===== config.mk =====
export PLATFORM = ihp-sg13g2
export DESIGN_NAME = z16_instr_mem_sync_flat
export DESIGN_NICKNAME = d
export VERILOG_FILES = /design/src/rtl/z16_instr_mem_sync_if.sv /design/src/rtl/z16_instr_mem_sync.sv /design/src/flat_wrapper.sv
export SDC_FILE = /design/constraint.sdc
export NUM_CORES = 1
export LEC_CHECK = 0
export ABC_CLOCK_PERIOD_IN_PS = 1500
export BUFFER_PORTS_ARGS = -buffer_cell sg13g2_buf_2
export CORE_MARGIN = 25
export CORE_UTILIZATION = 55
export CTS_BUF_LIST = sg13g2_buf_2 sg13g2_buf_4 sg13g2_buf_8
export DETAILED_ROUTE_END_ITERATION = 7
export PLACE_DENSITY_LB_ADDON = 0.2
export RECOVER_POWER = 25
export SETUP_SLACK_MARGIN = 0.5
export SLEW_MARGIN = 20
export SYNTH_ARGS = -nofsm -noshare
export SYNTH_HDL_FRONTEND = slang
export SYNTH_SLANG_ARGS = --single-unit

===== constraint.sdc =====
create_clock -name i_clk -period 1.5 [get_ports i_clk]
set_input_delay 0 -clock i_clk [delete_from_list [all_inputs] [get_ports i_clk]]
set_output_delay 0 -clock i_clk [all_outputs]
set_load 0.005 [all_outputs]

===== src/rtl/z16_instr_mem_sync_if.sv =====
// Fetch/program-load bus between the Z16 fetch logic and the instruction memory.
// Z16_IMEM_PARITY_EN adds the o_parity_err response signal.
interface z16_instr_mem_sync_if #(
  parameter int unsigned DATA_W = 16,
  parameter int unsigned ADDR_W = 16
);
  logic              i_req;
  logic [ADDR_W-1:0] i_addr;
  logic              i_stall;
  logic [DATA_W-1:0] o_instr;
  logic              o_valid;
  logic              o_err;
  logic              o_busy;
  logic              i_we;
  logic [ADDR_W-1:0] i_waddr;
  logic [DATA_W-1:0] i_wdata;
`ifdef Z16_IMEM_PARITY_EN
  logic              o_parity_err;

  modport master (
    output i_req, i_addr, i_stall, i_we, i_waddr, i_wdata,
    input  o_instr, o_valid, o_err, o_busy, o_parity_err
  );

  modport slave (
    input  i_req, i_addr, i_stall, i_we, i_waddr, i_wdata,
    output o_instr, o_valid, o_err, o_busy, o_parity_err
  );
`else
  modport master (
    output i_req, i_addr, i_stall, i_we, i_waddr, i_wdata,
    input  o_instr, o_valid, o_err, o_busy
  );

  modport slave (
    input  i_req, i_addr, i_stall, i_we, i_waddr, i_wdata,
    output o_instr, o_valid, o_err, o_busy
  );
`endif
endinterface


===== src/rtl/z16_instr_mem_sync.sv =====
// Z16 synchronous instruction memory: clear sweep after reset, registered fetch with stall hold,
// program-load write port. Optional per-word even parity when Z16_IMEM_PARITY_EN is defined.
module z16_instr_mem_sync #(
  parameter int unsigned       DATA_W    = 16,
  parameter int unsigned       ADDR_W    = 16,
  parameter int unsigned       DEPTH     = 32,
  parameter logic [DATA_W-1:0] CLEAR_VAL = '0
) (
  input logic                 i_clk,
  input logic                 i_rst,
  z16_instr_mem_sync_if.slave bus
);

  localparam int unsigned       IDX_W    = (DEPTH > 1) ? $clog2(DEPTH) : 1;
  localparam logic [ADDR_W-1:0] DEPTH_A  = ADDR_W'(DEPTH);
  localparam logic [IDX_W-1:0]  LAST_IDX = IDX_W'(DEPTH - 1);

  typedef enum logic {
    ST_CLEAR,
    ST_RUN
  } state_e;

  state_e            state_q, state_d;
  logic [IDX_W-1:0]  cnt_q, cnt_d;
  logic [DATA_W-1:0] mem_q [DEPTH];

  logic [DATA_W-1:0] instr_q, instr_d;
  logic              valid_q, valid_d;
  logic              err_q, err_d;
  logic              busy;
  logic              accept;

  logic [ADDR_W-1:0] rd_idx_a;
  logic [ADDR_W-1:0] wr_idx_a;
  logic              rd_in_range;
  logic              wr_in_range;
  logic              rd_err;
  logic [DATA_W-1:0] rd_word;

  logic              mem_we;
  logic [IDX_W-1:0]  mem_widx;
  logic [DATA_W-1:0] mem_wdata;
  logic              unused_waddr_lsb;

  // Word indices zero-extended to the full address width so DEPTH == 2**(ADDR_W-1) still compares correctly.
  assign rd_idx_a         = {1'b0, bus.i_addr[ADDR_W-1:1]};
  assign wr_idx_a         = {1'b0, bus.i_waddr[ADDR_W-1:1]};
  assign rd_in_range      = (rd_idx_a < DEPTH_A);
  assign wr_in_range      = (wr_idx_a < DEPTH_A);
  assign rd_err           = bus.i_addr[0] | ~rd_in_range;
  assign rd_word          = mem_q[rd_idx_a[IDX_W-1:0]];
  assign unused_waddr_lsb = bus.i_waddr[0];

  // State register
  always_ff @(posedge i_clk) begin
    if (i_rst) begin
      state_q <= ST_CLEAR;
      cnt_q   <= '0;
    end else begin
      state_q <= state_d;
      cnt_q   <= cnt_d;
    end
  end

  // Next-state logic
  always_comb begin
    state_d = state_q;
    cnt_d   = cnt_q;
    unique case (state_q)
      ST_CLEAR: begin
        if (cnt_q == LAST_IDX) begin
          state_d = ST_RUN;
        end else begin
          cnt_d = cnt_q + IDX_W'(1);
        end
      end
      ST_RUN: state_d = ST_RUN;
      default: state_d = ST_CLEAR;
    endcase
  end

  // Output logic
  always_comb begin
    busy   = (state_q == ST_CLEAR);
    accept = ~busy & bus.i_req & ~bus.i_stall;
  end

  // Memory write port: the clear sweep owns it in CLEAR, program load in RUN.
  always_comb begin
    mem_we    = 1'b0;
    mem_widx  = cnt_q;
    mem_wdata = CLEAR_VAL;
    if (!i_rst) begin
      if (state_q == ST_CLEAR) begin
        mem_we = 1'b1;
      end else if (bus.i_we && wr_in_range) begin
        mem_we    = 1'b1;
        mem_widx  = wr_idx_a[IDX_W-1:0];
        mem_wdata = bus.i_wdata;
      end
    end
  end

  always_ff @(posedge i_clk) begin
    if (mem_we) begin
      mem_q[mem_widx] <= mem_wdata;
    end
  end

  // Read response: stall freezes everything, otherwise valid follows the previous accept.
  always_comb begin
    instr_d = instr_q;
    valid_d = valid_q;
    err_d   = err_q;
    if (!bus.i_stall) begin
      valid_d = accept;
      err_d   = accept & rd_err;
      if (accept) begin
        instr_d = rd_err ? CLEAR_VAL : rd_word;
      end
    end
  end

  always_ff @(posedge i_clk) begin
    if (i_rst) begin
      instr_q <= CLEAR_VAL;
      valid_q <= 1'b0;
      err_q   <= 1'b0;
    end else begin
      instr_q <= instr_d;
      valid_q <= valid_d;
      err_q   <= err_d;
    end
  end

  assign bus.o_instr = instr_q;
  assign bus.o_valid = valid_q;
  assign bus.o_err   = err_q;
  assign bus.o_busy  = busy;

`ifdef Z16_IMEM_PARITY_EN
  logic mem_par_q [DEPTH];
  logic parity_err_q, parity_err_d;
  logic rd_par;

  assign rd_par = mem_par_q[rd_idx_a[IDX_W-1:0]];

  always_ff @(posedge i_clk) begin
    if (mem_we) begin
      mem_par_q[mem_widx] <= ^mem_wdata;
    end
  end

  // Address errors take precedence; parity is only judged on a real word.
  always_comb begin
    parity_err_d = parity_err_q;
    if (!bus.i_stall) begin
      parity_err_d = accept & ~rd_err & ((^rd_word) != rd_par);
    end
  end

  always_ff @(posedge i_clk) begin
    if (i_rst) begin
      parity_err_q <= 1'b0;
    end else begin
      parity_err_q <= parity_err_d;
    end
  end

  assign bus.o_parity_err = parity_err_q;
`endif

endmodule


===== src/flat_wrapper.sv =====
// flat-port wrapper written by rule: the top's interface ports become plain ports
module z16_instr_mem_sync_flat 
#(
  parameter int unsigned       DATA_W    = 16,
  parameter int unsigned       ADDR_W    = 16,
  parameter int unsigned       DEPTH     = 32,
  parameter logic [DATA_W-1:0] CLEAR_VAL = '0
)
  (i_clk, i_rst, bus_i_req, bus_i_addr, bus_i_stall, bus_i_we, bus_i_waddr, bus_i_wdata, bus_o_instr, bus_o_valid, bus_o_err, bus_o_busy);
  z16_instr_mem_sync_if #(.DATA_W(DATA_W), .ADDR_W(ADDR_W)) bus_i ();
  input logic i_clk;
  input logic i_rst;
  input wire logic [$bits(bus_i.i_req)-1:0] bus_i_req;
  input wire logic [$bits(bus_i.i_addr)-1:0] bus_i_addr;
  input wire logic [$bits(bus_i.i_stall)-1:0] bus_i_stall;
  input wire logic [$bits(bus_i.i_we)-1:0] bus_i_we;
  input wire logic [$bits(bus_i.i_waddr)-1:0] bus_i_waddr;
  input wire logic [$bits(bus_i.i_wdata)-1:0] bus_i_wdata;
  output wire logic [$bits(bus_i.o_instr)-1:0] bus_o_instr;
  output wire logic [$bits(bus_i.o_valid)-1:0] bus_o_valid;
  output wire logic [$bits(bus_i.o_err)-1:0] bus_o_err;
  output wire logic [$bits(bus_i.o_busy)-1:0] bus_o_busy;
  assign bus_i.i_req = bus_i_req;
  assign bus_i.i_addr = bus_i_addr;
  assign bus_i.i_stall = bus_i_stall;
  assign bus_i.i_we = bus_i_we;
  assign bus_i.i_waddr = bus_i_waddr;
  assign bus_i.i_wdata = bus_i_wdata;
  assign bus_o_instr = bus_i.o_instr;
  assign bus_o_valid = bus_i.o_valid;
  assign bus_o_err = bus_i.o_err;
  assign bus_o_busy = bus_i.o_busy;
  z16_instr_mem_sync #(.DATA_W(DATA_W), .ADDR_W(ADDR_W), .DEPTH(DEPTH), .CLEAR_VAL(CLEAR_VAL)) u_core (.i_clk(i_clk), .i_rst(i_rst), .bus(bus_i));
endmodule

==> results.json, run 1 <==
{
  "outcome": "finished with violations",
  "violations": "fanout limit, setup timing",
  "skew_ps": 10.1,
  "post_synth_inst_count": 1740,
  "synth_compound_area_share_pct": 2.09,
  "cts_tree": "done",
  "grt_max_degree": 17,
  "multi_input_area_sq_um": 17500,
  "drive_gt1_share_pct": 18.5,
  "timing.final.crit_share_pct": 112,
  "hpwl_um": 67800,
  "drv_fanout": 1,
  "via_per_inst": 6.06,
  "critPathMaxStageDelay_ps": 200,
  "grt_pass1_wl_um": 134000,
  "cp_top_family": "simple AND/OR/NAND/NOR gates",
  "min_path_type": "primary input to register",
  "p_per_area_nw_per_um2": 501,
  "drtPass1Iterations": 5,
  "fin_crit_ps": 1680,
  "leakagePower_nw": 2080,
  "die_w_um": 341,
  "tns_ps": -55230,
  "io_buffer_count": 70,
  "tap_cells": 0,
  "ir_worst_vdd_v": 0.0177,
  "crit_required_ps": 1740,
  "rows": 76,
  "wirelength_um": 91700,
  "muxShareOfSynthArea_pct": 30.8,
  "ys.warnings.count": 1,
  "boundaryPins": 72,
  "vias": 16000,
  "yosys.area_share.simple_pct": 4.33,
  "cp-end-kind": "register",
  "place.gp.congestion": 0.531,
  "path_buf_inv": 5,
  "first_global_vias": 17200,
  "cts.htree.levels": 4,
  "fillCellCount": 3407,
  "setup_slack_ps": -181,
  "ys_ff_latch": 536,
  "first_iter_violations": 852,
  "fmax_mhz": 595,
  "die_area_sq_um": 116000,
  "hold_violations": 0,
  "syn2layout_area_growth_pct": 24.4,
  "critPathSlowestCell": "nand3_1",
  "overflow": 0,
  "synth-xor-area-share_pct": 0.0934,
  "cts_buffer_depth": 3,
  "crit_fanout": 8,
  "antenna_left": 0,
  "nNetsFinal": 2677,
  "core_sq_um": 83400,
  "path_clk_slew_ps": 40,
  "maxSlewHeadroom_pct": 89.4,
  "antenna_found_initial": 0,
  "crit_type": "register to register",
  "syn_avg_cell_area_sq_um": 26.8,
  "power_w": 0.0291,
  "worst_slew_pin_slew_ps": 265,
  "numCtsBuffers": 84,
  "die_h_um": 341,
  "synth_area_sq_um": 46600,
  "cp-start-kind": "register",
  "yosysUniqueCellTypes": 34,
  "antennaDiodeCount": 0,
  "initial_core_util_pct": 55.9,
  "drc": 0,
  "clock_latency_ps": 360,
  "synth_flop_cell": "dfrbpq_1",
  "report.final.setup_viol": 512,
  "cts_sinks": 536,
  "cap_violations": 0,
  "seqCellArea_sq_um": 26300,
  "synth_comb_area_leader": "multiplexers",
  "path_cells": "nor2b_2 -> and2_2 -> buf_1 -> nand3_1 -> buf_1 -> nand2_1 -> buf_4 -> nand3_1 -> buf_8 -> buf_16 -> mux2_1",
  "grt_usage_pct": 10.1,
  "rsz0062_at_grt": "true",
  "clockRootBuffer": "buf_8",
  "timing.final.max_slew_violations": 0,
  "routedWlPerCell_um": 34.8,
  "crit_arrival_ps": 1920,
  "ys_seq_area_share_pct": 56.3
}
## tightest hold or removal path, delay by kind of cell
family,cells,cell delay [ps]
buf+inv,2,160
simple gates,1,80
mux,1,120
## cells in the final DEF, fill, tap and decap left out, drive strengths merged
cell type    synthesis  final
a21o                 4      4
a21oi               20     20
a221oi              11     11
a22oi               27     27
and2                28     28
and3                 2      2
buf                218    570
dfrbpq             536    536
dlygate4sd3          0      8
inv                 13     13
mux2               520    520
mux4               129    129
nand2               47     47
nand2b              24     24
nand3               28     28
nand3b               2      2
nand4                4      4
nor2                34     34
nor2b               19     19
nor3                25     25
nor4                10     10
o21ai               32     32
or3                  1      1
or4                  2      2
tiehi                1    536
xnor2                1      1
xor2                 2      2
## power breakdown
| group | internal (W) | switching [W] | total (W) |
|---|---|---|---|
| clock | 0.00475 | 0.00368 | 0.00843 |
| sequential | 0.0193 | 0.00000705 | 0.0193 |
| combinational | 0.000703 | 0.000590 | 0.00129 |
## through the flow
step                util (%)  hold WS, ps  instances  setup WS [ps]  cell area (sq um)
floorplan                  -          114       2275            147              51200
global placement        63.8          197       2461           -153              53200
detailed placement      63.8          212       2462           -290              53200
global route            69.5         6.59       2635           -263              58000
finish                  69.5         42.2       2635           -181              58000
CTS                     69.1         2.59       2624          -88.7              57600
## logic make-up after synthesis
group | count (synthesis)
buffers and inverters | 231
AO/OA/AOI/OAI | 94
XOR/XNOR | 3
other | 1
flip-flops | 536
AND/OR/NAND/NOR | 226
multiplexers | 649
## final timing paths
check                           slack [ps]  cells after the start                                from                            endpoint
worst max-delay path                  -180                     11           u_core.state_q$_SDFF_PP0_       u_core.mem_q[26][2]$_DFFE_PP_
worst min register to register         290                      2  u_core.bus.o_instr[5]$_SDFFE_PP0P_  u_core.bus.o_instr[5]$_SDFFE_PP0P_
worst min-delay path                    40                      4                      bus_i_wdata[3]        u_core.mem_q[1][3]$_DFFE_PP_
worst max register to register        -180                     11           u_core.state_q$_SDFF_PP0_       u_core.mem_q[26][2]$_DFFE_PP_
## registers in the layout, indices dropped and copies added (netlist names)
name / flops
u_core.cnt_q: 5
u_core.mem_q: 512
u_core.bus.o_instr: 16
u_core.bus.o_err: 1
u_core.state_q: 1
u_core.bus.o_valid: 1
## synthesized netlist by cell type (all sizes together), types with 4 or more instances
cell type / count / area share (%)
a21oi: 20 / 0.39
a22oi: 27 / 0.63
buf: 218 / 6.2
nor3: 25 / 0.50
nor4: 10 / 0.26
mux2: 520 / 20
nand2: 47 / 0.83
nand2b: 24 / 0.47
nor2: 34 / 0.53
a21o: 4 / 0.11
nand4: 4 / 0.093
and2: 28 / 0.55
a221oi: 11 / 0.34
mux4: 129 / 11
dfrbpq: 536 / 56
nand3: 28 / 0.55
inv: 13 / 0.15
o21ai: 32 / 0.62
nor2b: 19 / 0.37
## timing repair
action | in CTS | in global routing
resized for setup | 165 | 29
setup endpoints to repair | 528 | 532
setup buffers | 58 | 10
gates cloned | 0 | 0
endpoints found under the hold margin | 18 | 1
hold buffers | 7 | 1
pin swaps | 39 | 27
## layer usage
layer,up-vias,routed length [um],global-route usage [%],part of all wire (%)
Metal1,8123,-,-,-
Metal2,7509,47100,23.8,51
Metal3,332,41800,16.9,46
Metal4,10,2600,0.381,2.8
Metal5,-,108,0,0.12
## area by class of cell
cell class / instances / share of cell area [%]
Clock buffer: 97 / 3.95
Inverter: 13 / 0.125
Multi-Input combinational cell: 972 / 30.1
Sequential cell: 536 / 45.3
Tie cell: 536 / 6.71
Timing Repair Buffer: 481 / 13.8
Note: power is estimated with default switching activity, not from simulation.
==> run 2, diff against run 1 <==
- ABC_CLOCK_PERIOD_IN_PS: 1500 -> 1600
- BUFFER_PORTS_ARGS: -buffer_cell sg13g2_buf_2 -> -buffer_cell sg13g2_buf_1
- HOLD_SLACK_MARGIN: default -> 0.03
- clock period: 1.5 -> 1.6 ns (I/O delays scaled with it)
==> results.json, run 2 (same netlist as run 1, synthesis figures left out) <==
{
  "mostFrequentLayoutCells": "tiehi (536), dfrbpq_1 (530), mux2_1 (520), buf_8 (235), buf_1 (206)",
  "path_clk_slew_ps": 30,
  "cap_violations": 0,
  "postLayoutCoreUtil_pct": 69.0,
  "crit_arrival_ps": 1890,
  "drive_gt1_share_pct": 15.4,
  "cts_sinks": 536,
  "crit_required_ps": 1840,
  "tap_cells": 0,
  "vias": 15800,
  "crit_fanout": 8,
  "numCtsBuffers": 84,
  "setup_slack_ps": -53.0,
  "cp-end-kind": "register",
  "worst_hold_slack_ps": 87.4,
  "boundaryPins": 72,
  "holdPathStages": 4,
  "crit_type": "register to register",
  "grt_usage_pct": 9.95,
  "rows": 76,
  "timing.final.max_slew_violations": 0,
  "cts_tree": "done",
  "p_per_area_nw_per_um2": 472,
  "rsz0062_at_grt": "true",
  "power_w": 0.0272,
  "drtPass1Iterations": 4,
  "hpwl_um": 66600,
  "r2r_cells": 11,
  "wirelength_um": 90100,
  "initial_core_util_pct": 55.9,
  "maxSlewHeadroom_pct": 83.0,
  "cp-start-kind": "register",
  "routedWlPerCell_um": 34.1,
  "multi_input_area_sq_um": 17500,
  "fmax_mhz": 605,
  "overflow": 0,
  "first_global_vias": 16900,
  "die_h_um": 341,
  "clockRootBuffer": "buf_8",
  "die_w_um": 341,
  "dpl.cell_count": 2439,
  "via_per_inst": 5.96,
  "hold_violations": 0,
  "worst_slew_pin_slew_ps": 427,
  "core_sq_um": 83400,
  "skew_ps": 9.02,
  "antenna_found_initial": 0,
  "final_common_cell": "tiehi",
  "antennaDiodeCount": 0,
  "fin_crit_ps": 1650,
  "tns_ps": -5100,
  "report.final.setup_viol": 265,
  "antenna_left": 0,
  "die_area_sq_um": 116000,
  "ir_worst_vdd_v": 0.00997,
  "regMostFlops": "u_core.mem_q",
  "syn2layout_area_growth_pct": 23.5,
  "grt_pass1_wl_um": 133000,
  "cts.htree.levels": 4,
  "clock_latency_ps": 360,
  "largest_reg_flops": 512,
  "place.gp.congestion": 0.521,
  "io_buffer_count": 70,
  "grt_max_degree": 17,
  "leakagePower_nw": 2080,
  "nNetsFinal": 2684,
  "first_iter_violations": 769,
  "drv_fanout": 1,
  "final_cells": 2642,
  "min_path_type": "primary input to register",
  "violations": "fanout limit, setup timing",
  "drc": 0,
  "seqCellArea_sq_um": 26300,
  "outcome": "finished with violations",
  "fillCellCount": 3439,
  "timing.final.crit_share_pct": 103,
  "cts_buffer_depth": 3
}
[run 2: cell count changes in the layout (fill, tap and decap cells not counted), moves of 4 or more]
| cell | change |
|---|---|
| buf_8 | -15 |
| dfrbpq_1 | -4 |
| buf_1 | +82 |
| buf_16 | -4 |
| dfrbpq_2 | +4 |
| dlygate4sd3_1 | +7 |
| buf_2 | -62 |
[run 2: per-layer routing]
metal / GRT usage, % / wire (um)
Metal2: 23.8 / 47300
Metal3: 16.6 / 41200
Metal4: 0.0798 / 1540
Metal5: 0 / 36
[run 2: metrics by stage]
stage               instance area [sq um]  setup WS (ps)
floorplan                           51100            247
global placement                    52500          -79.6
detailed placement                  52500           -103
CTS                                 56900           34.5
global route                        57600           -125
finish                              57600          -53.0
[run 2: worst max-delay path, cell delays in order, from the launching register on]
cell and delay [ps]:
dfrbpq_2 180, nor2b_2 110, and2_2 140, buf_2 90, buf_1 70, nand4_1 130
a22oi_1 190, buf_8 140, nand3_1 120, buf_8 140, buf_16 90, mux2_1 130
[run 2: worst paths after layout]
check / slack, ps / endpoint / from
setup / recovery: -50 / u_core.mem_q[5][2]$_DFFE_PP_ / u_core.state_q$_SDFF_PP0_
hold / removal: 90 / u_core.mem_q[18][7]$_DFFE_PP_ / bus_i_wdata[7]
setup reg to reg: -50 / u_core.mem_q[5][2]$_DFFE_PP_ / u_core.state_q$_SDFF_PP0_
hold reg to reg: 280 / u_core.bus.o_instr[3]$_SDFFE_PP0P_ / u_core.bus.o_instr[3]$_SDFFE_PP0P_
[run 2: final cells by class]
class	count	share of cell area (%)
clock buffer	97	3.98
inverter	13	0.123
multi-input combinational	972	30.4
sequential	536	45.6
tie	536	6.76
timing repair buffer	488	13.1
[run 2: timing repair]
item                                   CTS  global route
setup buffers                           68            23
setup endpoints to repair              527           527
hold buffers                            15             0
pin swaps                               29            21
resized for setup                      132            50
endpoints found under the hold margin   32             0
[run 2: power by group]
part,switching (W),internal [W]
registers,0.00000668,0.0181
clock network,0.00340,0.00445
logic,0.000549,0.000658
==> run 3, diff against run 2 <==
- ABC_CLOCK_PERIOD_IN_PS: 1600 -> 1500
- clock period: 1.6 -> 1.5 ns (I/O delays scaled with it)
==> results.json, run 3 (same netlist as run 1, synthesis figures left out) <==
{
  "outcome": "finished with violations",
  "violations": "hold timing, fanout limit, setup timing",
  "fin_crit_ps": 1630,
  "hpwl_um": 68800,
  "tap_cells": 0,
  "boundaryPins": 72,
  "crit_required_ps": 1740,
  "antennaDiodeCount": 0,
  "worst_slew_pin_slew_ps": 345,
  "cts_sinks": 536,
  "final_common_cell": "tiehi",
  "path_clk_slew_ps": 30,
  "first_iter_violations": 833,
  "min_path_type": "primary input to register",
  "clockRootBuffer": "buf_8",
  "crit_fanout": 7,
  "grt_pass1_wl_um": 135000,
  "cp-start-kind": "register",
  "first_global_vias": 17200,
  "syn2layout_area_growth_pct": 22.8,
  "cp-end-kind": "register",
  "drtPass1Iterations": 5,
  "numCtsBuffers": 84,
  "mostFrequentLayoutCells": "tiehi (536), dfrbpq_1 (533), mux2_1 (520), buf_8 (238), buf_1 (198)",
  "p_per_area_nw_per_um2": 507,
  "maxSlewHeadroom_pct": 86.3,
  "place.gp.congestion": 0.539,
  "nNetsFinal": 2683,
  "power_w": 0.0290,
  "metal4_length_um": 1590,
  "core_sq_um": 83400,
  "cts.htree.levels": 4,
  "rows": 76,
  "timing.final.max_slew_violations": 0,
  "crit_type": "register to register",
  "largest_reg_flops": 512,
  "timing.final.crit_share_pct": 109,
  "io_buffer_count": 70,
  "cts_buffer_depth": 3,
  "drv_fanout": 1,
  "crit_arrival_ps": 1870,
  "dpl.cell_count": 2477,
  "vias": 15800,
  "cap_violations": 0,
  "cts_tree": "done",
  "postLayoutCoreUtil_pct": 68.6,
  "via_per_inst": 6.00,
  "report.final.setup_viol": 463,
  "top_layer_used": "Metal5",
  "skew_ps": 13.8,
  "drc": 0,
  "overflow": 0,
  "clock_latency_ps": 360,
  "hold_violations": 1,
  "route.metal3.wl_um": 41800,
  "rsz0062_at_grt": "true",
  "drive_gt1_share_pct": 15.6,
  "wl_metal2_um": 48000,
  "wirelength_um": 91500,
  "initial_core_util_pct": 55.9,
  "die_w_um": 341,
  "die_area_sq_um": 116000,
  "grt_usage_pct": 10.1,
  "final_cells": 2641,
  "antenna_found_initial": 0,
  "ir_worst_vdd_v": 0.00942,
  "grt_max_degree": 17,
  "worst_hold_slack_ps": -59.8,
  "leakagePower_nw": 2100,
  "fmax_mhz": 614,
  "regMostFlops": "u_core.mem_q",
  "routedWlPerCell_um": 34.6,
  "antenna_left": 0,
  "setup_slack_ps": -129,
  "die_h_um": 341
}
[run 3: power by group]
group          internal, W  switching, W
combinational     0.000646      0.000582
clock              0.00475       0.00368
sequential          0.0193    0.00000664
total               0.0247       0.00427
[run 3: per-layer routing]
metal	up-vias	global-route usage [%]
Metal1	8156	-
Metal3	256	17.0
Metal5	-	0
Metal4	10	0.149
Metal2	7412	23.8
[run 3: cell type report]
cell class              count  area, sq um
inverters                  13         70.8
flip-flops and latches    536        26300
fillers                  3464        26200
clock buffers              97         2290
multi-input cells         972        17500
repair buffers            487         7220
tie cells                 536         3890
[run 3: through the flow]
step	hold WS [ps]	instance area, sq um	TNS, ps	setup WS [ps]
2_1_floorplan	114	51200	0	147
3_3_place_gp	202	53100	-4480	-68.8
3_5_place_dp	215	53100	-13710	-164
4_1_cts	-56.3	56300	-652	-25.2
5_1_grt	-96.8	57200	-49850	-206
6_report	-59.8	57200	-23230	-129
[run 3: what timing repair did]
action	in CTS	in global routing
endpoints found under the hold margin	17	3
setup buffers	31	22
cloned	0	0
gates resized for setup	57	82
pin swaps	32	31
endpoints found under the setup margin	528	530
hold buffers	13	1
[run 3: worst max-delay path, cell delays in order (launching register included)]
cell	delay, ps
dfrbpq_2	180
nor2b_2	110
and2_2	160
nand3b_1	190
buf_1	120
a22oi_1	80
buf_2	140
nand3_1	140
buf_2	150
buf_8	100
mux2_1	140
[run 3: path summary, 6_finish.rpt]
check,start,slack [ps],endpoint,cells after the start
max,u_core.state_q$_SDFF_PP0_,-130,u_core.mem_q[1][3]$_DFFE_PP_,10
min,bus_i_req,-60,u_core.bus.o_valid$_SDFFE_PP0N_,4
max reg2reg,u_core.state_q$_SDFF_PP0_,-130,u_core.mem_q[1][3]$_DFFE_PP_,10
min reg2reg,u_core.bus.o_instr[3]$_SDFFE_PP0P_,290,u_core.bus.o_instr[3]$_SDFFE_PP0P_,2
